### src/rtl/send_msg_param.sv
// send_msg_param: multi-field 4-phase Request/Ack message sender with Ack sync, timeout and done/error pulses
module send_msg_param #(
  parameter int DATA_W = 6,
  parameter int NUM_FIELDS = 6,
  parameter int SYNC_STAGES = 2,
  parameter int TIMEOUT_CYCLES = 4096,
  parameter logic [DATA_W-1:0] RST_CODE = '1,
  localparam int LEN_W = $clog2(NUM_FIELDS + 1)
) (
  input  logic                         clk,
  input  logic                         rst_n,
  input  logic                         interboard_rst,
  input  logic                         ctrl_en,
  input  logic [NUM_FIELDS*DATA_W-1:0] ctrl_msg,
  input  logic [LEN_W-1:0]             ctrl_len,
  input  logic                         Ack_in,
  output logic                         send_ready,
  output logic                         msg_done,
  output logic                         timeout_err,
  output logic                         Request_out,
  output logic [DATA_W-1:0]            inter_data_out
);
  localparam int IDX_W = NUM_FIELDS > 1 ? $clog2(NUM_FIELDS) : 1;
  localparam int CNT_W = TIMEOUT_CYCLES > 1 ? $clog2(TIMEOUT_CYCLES) : 1;
  typedef enum logic [1:0] {IDLE, SETUP, REQ, REL} state_t;
  state_t state, state_nx;
  logic [SYNC_STAGES-1:0] sync;
  logic [NUM_FIELDS*DATA_W-1:0] msg;
  logic [LEN_W-1:0] len, len_in;
  logic [IDX_W-1:0] idx;
  logic [CNT_W-1:0] cnt;
  logic ack_s, last, expired, done_nx, err_nx;
  assign ack_s = sync[SYNC_STAGES-1];
  assign last = LEN_W'(idx) == len - LEN_W'(1);
  assign expired = (TIMEOUT_CYCLES != 0) && (cnt == CNT_W'(TIMEOUT_CYCLES - 1));
  assign len_in = (ctrl_len == '0 || ctrl_len > LEN_W'(NUM_FIELDS)) ? LEN_W'(NUM_FIELDS) : ctrl_len;
  assign send_ready = state == IDLE;
  assign Request_out = state == REQ;
  // state register
  always_ff @(posedge clk or negedge rst_n) begin
    if (!rst_n) state <= IDLE;
    else state <= state_nx;
  end
  // next state and completion/abort pulse decode; interboard_rst overrides everything
  always_comb begin
    state_nx = state;
    done_nx = 1'b0;
    err_nx = 1'b0;
    if (interboard_rst) state_nx = IDLE;
    else case (state)
      IDLE: state_nx = ctrl_en ? SETUP : IDLE;
      SETUP: state_nx = REQ;
      REQ: begin
        state_nx = ack_s ? REL : expired ? IDLE : REQ;
        err_nx = !ack_s && expired;
      end
      REL: begin
        state_nx = !ack_s ? (last ? IDLE : SETUP) : expired ? IDLE : REL;
        done_nx = !ack_s && last;
        err_nx = ack_s && expired;
      end
      default: state_nx = IDLE;
    endcase
  end
  // synchroniser, message latch, field index, timeout counter and output data register
  always_ff @(posedge clk or negedge rst_n) begin
    if (!rst_n) begin
      sync <= '0;
      msg <= '0;
      len <= '0;
      idx <= '0;
      cnt <= '0;
      inter_data_out <= '0;
      msg_done <= 1'b0;
      timeout_err <= 1'b0;
    end else begin
      sync <= SYNC_STAGES'({sync, Ack_in});
      msg_done <= done_nx;
      timeout_err <= err_nx;
      if (interboard_rst) inter_data_out <= RST_CODE;
      else if (state == IDLE && ctrl_en) begin
        msg <= ctrl_msg;
        len <= len_in;
        idx <= '0;
      end else if (state == SETUP) begin
        inter_data_out <= msg[idx*DATA_W +: DATA_W];
        cnt <= '0;
      end else if (state == REQ || state == REL) begin
        cnt <= cnt + 1'b1;
        if (state == REL && !ack_s && !last) idx <= idx + 1'b1;
      end
    end
  end
endmodule

### config.mk
export PLATFORM = ihp-sg13g2
export DESIGN_NAME = send_msg_param
export DESIGN_NICKNAME = d
export VERILOG_FILES = /design/src/rtl/send_msg_param.sv
export SDC_FILE = /design/constraint.sdc
export NUM_CORES = 1
export LEC_CHECK = 0
export ABC_AREA = 0
export BUFFER_PORTS_ARGS = -buffer_cell sg13g2_buf_4
export CELL_PAD_IN_SITES_DETAIL_PLACEMENT = 1
export CELL_PAD_IN_SITES_GLOBAL_PLACEMENT = 2
export CORE_ASPECT_RATIO = 0.75
export CORE_MARGIN = 22
export CORE_UTILIZATION = 40
export DETAILED_ROUTE_END_ITERATION = 16
export PLACE_DENSITY = 0.81
export REMOVE_ABC_BUFFERS = 1
export SYNTH_ARGS = -nofsm -noshare
export SYNTH_HDL_FRONTEND = slang
export SYNTH_SLANG_ARGS = --single-unit
### constraint.sdc
create_clock -name clk -period 1.2 [get_ports clk]
set_input_delay 0.18 -clock clk [delete_from_list [all_inputs] [get_ports clk]]
set_output_delay 0.18 -clock clk [all_outputs]
set_load 0.05 [all_outputs]
==> summary.txt, run 1 <==
Power and ir drop
  • Cell internal pwr: between 6 and 7 mW
  • Switching Fraction: 0.210
  • Max VDD drop: 0.0115 V
  • Gate power share: 0.179
  • Seq pwr share: 0.497
  • Clock network fraction of design power: 0.324
  • Pleak: roughly 460 nW
  • Power Density: 1170 nW/um^2
  • Sw Pwr: 1.84 mW

Timing
  • Final min period: around 1.1 ns
  • Max-fanout violation count: 1
  • Setup-failing EPs final: 0
  • Slew @ Worst Pin: about 0.24 ns
  • Clock skew: approximately 0.0053 ns
  • WHS: approximately 0.07 ns
  • Relative slew slack: 0.905
  • RSZ-0062 raised after global routing: no
  • Final Max Slew Viols: 0
  • Worst setup margin: 0.0706 ns
  • Final hold vios: 0
  • Final period util: 0.941
  • Max Freq: between 800 and 900 MHz

Critical path
  • CP startpoint: state[1]
  • Worst-path cell chain: buf_4 -> nor2b_2 -> buf_4
  • Reg2reg end: cnt[10]
  • R2R cell count: 5
  • CP startpoint kind: flop
  • Crit path largest cell delay: approximately 0.21 ns
  • Worst setup path end: Request_out
  • WP data arrival: ~0.95 ns
  • Critical path fanouts, max: 8
  • Setup crit end kind: primary output
  • Flop2flop setup slack: 0.07 ns
  • Critical Path RT: ~1 ns
  • Crit path top cell by count: buf_4
  • Setup CP Type: reg -> out
  • Slowest CP cell: dfrbpq_2
  • Worst R2R Start: cnt[2]

GRT
  • Vias in the first global route: roughly 2,700
  • First-pass GRT wire length: between 15,000 and 20,000 um
  • Busiest grt layer: Metal2
  • Pin count of the biggest net entering global routing: 17
  • Tot GR Track Use: 0.0576
  • GR Metal2 Demand/Resource: 0.140
  • Initial antenna violation count: 0
  • Global-route track usage on Metal3: 0.0957
  • Gr ovfl total: 0
  • Metal4 global-route usage: 0

Detailed routing
  • DRT antenna net count: 0
  • Starting DRC count in detailed routing: 110
  • Vias/cell: roughly 6.0
  • DRC: 0
  • Routed WL: roughly 11,000 um
  • WL per Instance: around 30 um
  • First-pass iteration count of the detailed router: 4
  • Vias: around 2,300

Placed design
  • PortBufs: between 50 and 60
  • Place WS: between 0.1 and 0.15 ns
  • Hpwl dp: about 8500 um
  • Global placer's final weighted congestion: around 0.5

Layout
  • Commonest non-fill, non-tap cell in the layout: dfrbpq_1
  • Ant. Diodes: 0
  • Layout overhead on the synthesized area: 27.0%
  • Fin nets: 411
  • Most frequent cells in the layout: 64 x dfrbpq_1, 56 x buf_4, 52 x mux2_1
  • Fill count: between 800 and 900
  • Share of cells above drive strength 1: 0.232

Synth
  • Distinct cell type count after synthesis: 30
  • Synth Warn #: 1
  • Synth Cell Area: approximately 6000 sq um
  • Post-synthesis register bit count: 66
  • Register area share after synthesis: 0.547
  • Avg Cell Area, Syn: approximately 22 sq um
  • Mapped Cells: approximately 270

Die
  • Die area: between 20,000 and 30,000 sq um
  • Chip Height: between 100 and 150 um
  • Starting Density: 0.413
  • Top-Level Pins: 54
  • Tap Cells: 0
  • Floorplan row count: 27
  • Core ar.: between 10,000 and 15,000 sq um
  • Chip Width: ~180 um

CTS
  • Worst-case clock buffer depth: 2
  • Root Driver: buf_8
  • Reg clk slew, reported paths: roughly 0.03 ns
  • CTS sink cnt: 66
  • Worst skew pair latency: between 0.2 and 0.3 ns
  • CTS tree: done
  • CTS H-Tree Depth: 4
  • CTS Buf Count: 17

Job
  • Maxcap violations: 0

Min path
  • HP Class: in -> reg

Run status
  • Status: finished with violations
  • Failing checks: fanout limit
[repair_timing]
item	CTS	global route
resized for setup	3	2
endpoints found under the hold margin	1	0
endpoints found under the setup margin	1	2
setup buffers	0	0
hold buffers	1	0
[cells in the mapped netlist]
| cell | number | area, sq um |
|---|---|---|
| buf_16 | 4 | 181 |
| nand2_1 | 13 | 94.3 |
| or2_1 | 2 | 18.1 |
| and2_1 | 2 | 18.1 |
| nand2_2 | 2 | 21.8 |
| mux2_1 | 52 | 943 |
| nand4_1 | 1 | 10.9 |
| and2_2 | 1 | 10.9 |
| dfrbpq_1 | 66 | 3230 |
| buf_2 | 3 | 27.2 |
| buf_1 | 4 | 29.0 |
| nand3b_1 | 1 | 12.7 |
| nand3_1 | 8 | 72.6 |
| nor2_1 | 13 | 94.3 |
| buf_8 | 3 | 70.8 |
| or3_1 | 2 | 25.4 |
| nor4_1 | 1 | 10.9 |
| and4_1 | 5 | 72.6 |
| o21ai_1 | 7 | 63.5 |
| nor3_1 | 7 | 63.5 |
| nor2b_1 | 7 | 63.5 |
| a21o_1 | 2 | 25.4 |
| xor2_1 | 2 | 29.0 |
| a22oi_1 | 17 | 184 |
| inv_2 | 1 | 7.26 |
| a21oi_1 | 13 | 118 |
| inv_1 | 21 | 114 |
| nand2b_1 | 6 | 54.4 |
| nor2_2 | 1 | 10.9 |
| mux4_1 | 6 | 229 |
[cells by family after synthesis]
logic type | synth area share
AOI/OAI and AO/OA | 0.0662
xor gates and xnor gates | 0.00491
buffers and inverters | 0.0728
DFF | 0.547
muxes | 0.198
and+or+nand+nor | 0.111
[power by group through the flow]
stage	clock (mW)	sequential [mW]	combinational [mW]
final	2.84	4.36	1.57
after global routing	2.97	4.43	1.72
after CTS	2.87	4.37	1.59
after detailed placement	0	4.38	1.56
after global placement	0	4.36	1.52
after floorplan	0	4.39	0.953
[stage by stage]
step	TNS (ns)	instances	total power [mW]	util	area [sq um]
2_1_floorplan	-14.60	259	5.34	-	5600
3_3_place_gp	0	347	5.88	0.465	6650
3_5_place_dp	0	347	5.93	0.465	6650
4_1_cts	0	379	8.84	0.525	7510
5_1_grt	0	379	9.11	0.525	7510
6_report	0	379	8.77	0.525	7510
[routing by layer]
metal   up-vias  share of wire  wire length [um]
Metal1     1222              -                 -
Metal4        0         0.0036                40
Metal3        6           0.47              5280
Metal5        -              0                 0
Metal2     1033           0.52              5850
[worst min path at each step]
stage                   end  cells after the start         start
CTS                  len[0]                      3   ctrl_len[0]
global placement    sync[1]                      0       sync[0]
detailed placement  sync[1]                      0       sync[0]
global route        msg[20]                      2  ctrl_msg[20]
finish               len[0]                      3   ctrl_len[0]
floorplan           sync[1]                      0       sync[0]
[worst max-delay path: cells and delay by family, from the launching register on]
kind	cells	cell delay (ns)
DFF	1	0.21
buffers and inverters	2	0.29
and+or+nand+nor	1	0.16
[cell type report]
cell class	count	area, sq um	area share
inverter	22	122	0.0162
multi-input combinational	171	2250	0.300
sequential	66	3240	0.431
clock buffer	17	749	0.0998
clock inverter	14	76.2	0.0101
timing repair buffer	89	1070	0.143
[registers in the layout, summed over array words and instances, names as in the netlist]
signal	cells
msg	36
cnt	12
inter_data_out	6
idx	3
len	3
state	2
sync	2
msg_done	1
timeout_err	1
No activity file was read; power rests on OpenSTA's default activity.
==> run 2: changes to the inputs <==
--- a/config.mk
+++ b/config.mk
@@ -9,7 +9,7 @@
 export BUFFER_PORTS_ARGS = -buffer_cell sg13g2_buf_4
 export CELL_PAD_IN_SITES_DETAIL_PLACEMENT = 1
 export CELL_PAD_IN_SITES_GLOBAL_PLACEMENT = 2
-export CORE_ASPECT_RATIO = 0.75
+export CORE_ASPECT_RATIO = 0.9
 export CORE_MARGIN = 22
 export CORE_UTILIZATION = 40
 export DETAILED_ROUTE_END_ITERATION = 16
==> run 2 against run 1 <==
  * The flow still finishes with violations (fanout limit)
  * Wire length down 4.0%
  * Non-clock buffer count down 3
  * Fmax down 0.77%
  * First-iteration DRC count down 51%
  * Utilization down 3.1 points
  * Cell count down 0.79%
  * Worst hold slack worse by 0.044 ns
  * Clock power down 40%
  * Combinational power about the same
  * Count of clock-buffer cells in the layout unchanged
  * Critical path depth unchanged
  * Critical path type unchanged
  * Critical endpoint unchanged
==> summary.txt, run 2 (synthesized netlist as in run 1, its figures left out) <==
Die
  • Floorplan row count: 30 (+11%)
  • Chip Width: 172 um (-6.6%)
  • Top-Level Pins: 54 (unchanged)
  • Chip Height: 159 um (+6.7%)
  • Tap Cells: 0 (unchanged)
  • Starting Density: 0.408 (-0.00497)
  • Die area: 27,400 sq um (-0.35%)
  • Core ar.: 14,500 sq um (+1.2%)

Detailed routing
  • WL per Instance: 28.5 um (-3.2%)
  • DRT antenna net count: 0 (unchanged)
  • Vias/cell: 5.99 (+0.44%)
  • Starting DRC count in detailed routing: 54 (-51%)
  • Routed WL: 10,700 um (-4.0%)
  • First-pass iteration count of the detailed router: 4 (unchanged)
  • Vias: 2,253 (-0.35%)
  • DRC: 0 (unchanged)

Layout
  • Commonest non-fill, non-tap cell in the layout: dfrbpq_1
  • Area of the multi-input gates: 2250 sq um (unchanged)
  • Most frequent cells in the layout: 65 x dfrbpq_1, 57 x buf_4, 52 x mux2_1
  • Largest registers: msg (36), cnt (12), inter_data_out (6)
  • Register Area: 3240 sq um (about the same)
  • Largest register FFs: 36 (unchanged)
  • Ant. Diodes: 0 (unchanged)
  • Share of cells above drive strength 1: 0.229 (-0.00347)
  • Biggest register: msg
  • Fin nets: 408 (-0.73%)
  • Utilization after layout: 0.494 (-0.0308)
  • Layout overhead on the synthesized area: 21.1%
  • Post-route cell area: 7160 sq um (-4.7%)
  • Fill count: 908 (+3.8%)
  • Fin cells: 376 (-0.79%)

CTS
  • Reg clk slew, reported paths: 0.03 ns (about the same)
  • CTS sink cnt: 66 (unchanged)
  • Worst-case clock buffer depth: 2 (unchanged)
  • CTS H-Tree Depth: 4 (unchanged)
  • Root Driver: buf_4
  • CTS Buf Count: 17 (unchanged)
  • Worst skew pair latency: 0.33 ns (+0.04 ns)
  • CTS tree: done

Placed design
  • Global placer's final weighted congestion: 0.496 (-2.0%)
  • Placed Instances: 343 (-1.2%)
  • PortBufs: 53 (unchanged)
  • Placed inst area: 6650 sq um (about the same)
  • Hpwl dp: 8280 um (-2.9%)

GRT
  • First-pass GRT wire length: 17,200 um (-2.3%)
  • Tot GR Track Use: 0.0565 (-0.00104)
  • Pin count of the biggest net entering global routing: 17 (unchanged)
  • Initial antenna violation count: 0 (unchanged)
  • Vias in the first global route: 2,570 (-3.5%)
  • Gr ovfl total: 0 (unchanged)

Min path
  • Worst Hold Launch: ctrl_len[0]
  • HP Class: in -> reg

Critical path
  • WP data arrival: 0.96 ns (about the same)
  • Critical Path RT: 1.02 ns (about the same)
  • Critical path fanouts, max: 7 (-1)
  • CP startpoint: state[1]
  • Setup CP Type: reg -> out
  • Worst R2R Start: len[2]
  • Setup crit end kind: primary output
  • CP startpoint kind: flop

Timing
  • Max-fanout violation count: 1 (unchanged)
  • Max Freq: 879 MHz (-0.77%)
  • Final hold vios: 0 (unchanged)
  • Relative slew slack: 0.904 (-0.00111)
  • Final period util: 0.948 (+0.00731)
  • Setup-failing EPs final: 0 (unchanged)
  • Final min period: 1.14 ns (+0.00877 ns)
  • WHS: 0.0258 ns (-0.0439 ns)
  • Setup TNS: 0 ns (unchanged)
  • Clock skew: 0.00242 ns (-0.00285 ns)
  • Slew @ Worst Pin: 0.241 ns (+0.00277 ns)
  • Final Max Slew Viols: 0 (unchanged)

Run status
  • Status: finished with violations
  • Failing checks: fanout limit

Job
  • Maxcap violations: 0 (unchanged)

Power and ir drop
  • Max VDD drop: 0.0128 V (+11%)
  • Pleak: 479 nW (+5.2%)
  • Power Density: 1060 nW/um^2 (-9.0%)
-- run 2: changes by cell type in the layout (fill, tap and decap cells not counted), sizes merged --
| cell | previous run | this run |
|---|---|---|
| buf | 105 | 102 |
-- run 2: timing repair --
action                                  in CTS  in global routing
hold buffers                                 1                  0
resized for setup                            3                  1
endpoints found under the setup margin       1                  1
pin swaps                                    0                  0
setup buffers                                0                  1
hold endpoints to repair                     1                  0
-- run 2: final cells by class --
type,count,area share
sequential,66,0.452
multi-input combinational,171,0.315
timing repair buffer,86,0.151
clock buffer,17,0.0548
inverter,22,0.0170
clock inverter,14,0.0106
-- run 2: final timing paths --
kind | slack, ns | endpoint | depth (start not counted)
worst max-delay path | 0.06 | Request_out | 3
worst min-delay path | 0.03 | len[0] | 3
worst max register to register | 0.07 | idx[2] | 5
worst min register to register | 0.19 | sync[1] | 0
max in group asynchronous | 0.74 | msg[14] | 3
min in group asynchronous | 0.04 | sync[0] | 1
-- run 2: metal layers --
metal | track usage | share of wire | routed length [um] | vias to the layer above
Metal4 | 0 | 0.0084 | 90 | 0
Metal5 | 0 | 0 | 0 | -
Metal3 | 0.0903 | 0.45 | 4770 | 14
Metal1 | - | - | - | 1218
Metal2 | 0.141 | 0.55 | 5860 | 1021
-- run 2: stage by stage --
step / worst slack, ns / total power [mW]
after floorplan: -0.382 / 5.34
after global placement: 0.142 / 5.87
after detailed placement: 0.110 / 5.92
after CTS: 0.0126 / 7.66
after global routing: -0.0000762 / 7.96
final: 0.0618 / 7.60
-- run 2: critical path, cell delays in order, from the launching register on --
cell and delay [ns]:
dfrbpq_2 0.23, buf_2 0.13, nor2b_2 0.15, buf_8 0.12
-- run 2: power breakdown --
| group | switching [mW] | internal (mW) | total (mW) |
|---|---|---|---|
| clock | 0.663 | 1.04 | 1.70 |
| combinational | 0.669 | 0.874 | 1.54 |
| sequential | 0.327 | 4.03 | 4.36 |
| total | 1.66 | 5.95 | 7.60 |
==> run 3: changes to the inputs <==
--- a/config.mk
+++ b/config.mk
@@ -5,16 +5,17 @@
 export SDC_FILE = /design/constraint.sdc
 export NUM_CORES = 1
 export LEC_CHECK = 0
-export ABC_AREA = 0
+export ABC_AREA = 1
 export BUFFER_PORTS_ARGS = -buffer_cell sg13g2_buf_4
 export CELL_PAD_IN_SITES_DETAIL_PLACEMENT = 1
 export CELL_PAD_IN_SITES_GLOBAL_PLACEMENT = 2
 export CORE_ASPECT_RATIO = 0.9
 export CORE_MARGIN = 22
-export CORE_UTILIZATION = 40
+export CORE_UTILIZATION = 37
 export DETAILED_ROUTE_END_ITERATION = 16
-export PLACE_DENSITY = 0.81
+export PLACE_DENSITY = 0.8
 export REMOVE_ABC_BUFFERS = 1
+export SKIP_CTS_REPAIR_TIMING = 1
 export SYNTH_ARGS = -nofsm -noshare
 export SYNTH_HDL_FRONTEND = slang
 export SYNTH_SLANG_ARGS = --single-unit
==> run 3 against run 2 <==
  * Via count increased by 9.9%
  * Sequential share of layout area decreased by 0.74 points
  * Largest cell class unchanged
  * Worst hold slack got worse by 0.0014 ns
  * The flow still finishes with violations (fanout limit)
  * Largest power group unchanged
  * Synthesized area decreased by 4.7%
==> summary.txt, run 3 <==
Synth
  • Avg Cell Area, Syn: 17.2 sq um (-21%)
  • Synth area leaders: dfrbpq_1 57%, mux2_1 8.0%, nand2_1 5.5%
  • Most common cell in the synthesized netlist: dfrbpq_1
  • Predominant post-synthesis flop cell: dfrbpq_1
  • Mapped Cells: 328 (+20%)
  • Post-synthesis register bit count: 66 (unchanged)
  • Register area share after synthesis: 0.574 (+0.0267)
  • Synth top cells by count: 66 x dfrbpq_1, 43 x nand2_1, 42 x inv_1, 33 x o21ai_1, 29 x a21oi_1
  • Synth Warn #: 1 (unchanged)
  • Synth area leader: dfrbpq_1
  • Post-synth top area share: 0.574 (+0.0267)
  • Distinct cell type count after synthesis: 22 (-27%)
  • Synth Cell Area: 5640 sq um (-4.7%)

Detailed routing
  • WL per Instance: 25.2 um (-12%)
  • Metal2 wire length: 6020 um (+2.7%)
  • First-pass iteration count of the detailed router: 4 (unchanged)
  • Vias: 2,476 (+9.9%)
  • Metal3 routed WL: 5210 um (+9.2%)
  • DRT antenna net count: 0 (unchanged)
  • Starting DRC count in detailed routing: 89 (+65%)
  • DRC: 0 (unchanged)
  • Metal4 routed WL: 28 um (-69%)
  • Routed WL: 11,300 um (+5.0%)
  • Vias/cell: 5.54 (-7.6%)

Layout
  • Commonest non-fill, non-tap cell in the layout: dfrbpq_1
  • Area of the multi-input gates: 2060 sq um (-8.3%)
  • Fill count: 999 (+10%)
  • Layout overhead on the synthesized area: 29.1%
  • Most frequent cells in the layout: 65 x dfrbpq_1, 56 x inv_1, 54 x buf_4
  • Register Area: 3240 sq um (unchanged)
  • Ant. Diodes: 0 (unchanged)
  • Post-route cell area: 7280 sq um (+1.7%)
  • Biggest register: msg
  • Largest registers: msg (36), cnt (12), inter_data_out (6)
  • Largest register FFs: 36 (unchanged)
  • Fin nets: 479 (+17%)
  • Share of cells above drive strength 1: 0.206 (-0.0229)

CTS
  • CTS tree: done
  • CTS Buf Count: 17 (unchanged)
  • Worst-case clock buffer depth: 2 (unchanged)
  • CTS H-Tree Depth: 4 (unchanged)
  • Reg clk slew, reported paths: 0.03 ns (about the same)
  • CTS sink cnt: 66 (unchanged)
  • Root Driver: buf_4
  • Worst skew pair latency: 0.33 ns (about the same)

Die
  • Chip Height: 161 um (+1.1%)
  • Core ar.: 14,700 sq um (+1.5%)
  • Chip Width: 174 um (+1.1%)
  • Top-Level Pins: 54 (unchanged)
  • Die area: 28,000 sq um (+2.2%)
  • Starting Density: 0.383 (-0.0248)
  • Floorplan row count: 30 (unchanged)
  • Tap Cells: 0 (unchanged)

Placed design
  • Placed inst area: 6630 sq um (-0.25%)
  • Hpwl dp: 8890 um (+7.3%)
  • Global placer's final weighted congestion: 0.517 (+4.4%)
  • PortBufs: 53 (unchanged)

Timing
  • Final period util: 0.912 (-0.0369)
  • Setup-failing EPs final: 0 (unchanged)
  • Final min period: 1.09 ns (-0.0443 ns)
  • RSZ-0062 raised after global routing: yes
  • Slew @ Worst Pin: 0.293 ns (+0.0518 ns)
  • Clock skew: 0.00458 ns (+0.00215 ns)
  • Max Freq: 914 MHz (+4.1%)
  • WHS: 0.0244 ns (-0.00137 ns)
  • Relative slew slack: 0.883 (-0.0207)
  • Max-fanout violation count: 1 (unchanged)
  • Final hold vios: 0 (unchanged)
  • Final Max Slew Viols: 0 (unchanged)

Power and ir drop
  • Pleak: 471 nW (-1.7%)
  • Power Density: 996 nW/um^2 (-6.3%)
  • Cell internal pwr: 5.49 mW (-7.6%)
  • Clock network fraction of design power: 0.233 (+0.009)
  • Overall Power: 7.25 mW (-4.7%)
  • Sw Pwr: 1.75 mW (+5.6%)
  • Max VDD drop: 0.0151 V (+17%)
  • Seq pwr share: 0.558 (-0.015)
  • Switching Fraction: 0.242 (+0.0237)
  • Gate power share: 0.209 (+0.006)

Critical path
  • R2R cell count: 8 (+3)
  • WP data arrival: 1.30 ns (+0.34 ns)
  • Critical path fanouts, max: 3 (-4)
  • Buf/Inv on CP: 1 (-1)
  • Worst-path cell chain: nand2_1 -> nor2b_1 -> nand3_1 -> nor3_2 -> nand4_1 -> buf_2 -> a21oi_1 -> a21oi_1
  • Critical path's top delay family: simple AND/OR/NAND/NOR gates
  • Crit path top cell by count: a21oi_1
  • Crit path largest cell delay: 0.20 ns (-0.03 ns)
  • Slowest CP cell: dfrbpq_1
  • Flop2flop setup slack: 0.11 ns (+0.04 ns)
  • Setup CP Type: reg -> reg
  • Critical Path RT: 1.40 ns (+0.38 ns)
  • CP startpoint kind: flop
  • Worst R2R Start: cnt[0]
  • CP startpoint: cnt[0]
  • Setup crit end kind: flop
  • Reg2reg end: state[1]

GRT
  • First-pass GRT wire length: 17,600 um (+2.3%)
  • Tot GR Track Use: 0.0560 (-0.000490)
  • Gr ovfl total: 0 (unchanged)
  • Initial antenna violation count: 0 (unchanged)
  • Pin count of the biggest net entering global routing: 17 (unchanged)
  • Vias in the first global route: 2,736 (+6.5%)

Min path
  • Hold depth: 3 (unchanged)
  • Hold endpoint: msg[32]
  • HP Class: in -> reg
  • Worst Hold Launch: ctrl_msg[32]

Job
  • Maxcap violations: 0 (unchanged)

Run status
  • Failing checks: fanout limit
  • Status: finished with violations
-- run 3: changes by cell type in the layout (fill, tap and decap cells not counted), moves of 9 or more --
cell     previous run  this run
a21oi_1            13        29
a22oi_1            17         8
inv_1              35        56
mux2_1             52        25
nand2_1            13        43
nand3_1             8        17
o21ai_1             7        33
-- run 3: through the flow --
step | setup slack [ns] | utilization | instances | setup TNS (ns)
2_1_floorplan | -1.11 | - | 315 | -42.48
3_3_place_gp | 0.0886 | 0.451 | 406 | 0
3_5_place_dp | 0.0838 | 0.451 | 406 | 0
4_1_cts | 0.0535 | 0.483 | 437 | 0
5_1_grt | -0.00595 | 0.495 | 447 | -0.00595
6_report | 0.106 | 0.495 | 447 | 0
-- run 3: area by class of cell --
cell class	instances	area share
inverter	42	0.0314
multi-input combinational	207	0.284
sequential	66	0.445
timing repair buffer	101	0.176
clock inverter	14	0.0105
clock buffer	17	0.0539
-- run 3: worst max path at each step --
| stage | to | depth (start not counted) |
|---|---|---|
| floorplan | len[2] | 4 |
| global placement | msg[10] | 6 |
| detailed placement | msg[19] | 6 |
| CTS | Request_out | 3 |
| global route | cnt[5] | 9 |
| finish | state[1] | 8 |
-- run 3: cells by family (layout without fill, tap and decap cells) --
kind of cell,count (synthesis),after routing,synth area share
XOR/XNOR,3,3,0.00773
multiplexers,25,25,0.0805
buffers and inverters,55,174,0.0631
AO/OA/AOI/OAI,71,71,0.118
AND/OR/NAND/NOR,108,108,0.157
flip-flops,66,66,0.574
-- run 3: routing by layer --
layer | part of all wire | global-route usage
Metal2 | 0.53 | 0.138
Metal3 | 0.46 | 0.0913
Metal4 | 0.0025 | 0
Metal5 | 0 | 0
-- run 3: power by group through the flow --
stage | sequential (mW) | clock [mW] | combinational (mW)
CTS | 4.05 | 1.73 | 1.52
floorplan | 4.14 | 0 | 0.815
global placement | 4.07 | 0 | 1.48
finish | 4.04 | 1.69 | 1.52
global route | 4.09 | 1.84 | 1.68
detailed placement | 4.07 | 0 | 1.51
-- run 3: tightest hold or removal path: stages --
cell,delay [ns]
buf_4,0.06
nand2_1,0.04
o21ai_1,0.04
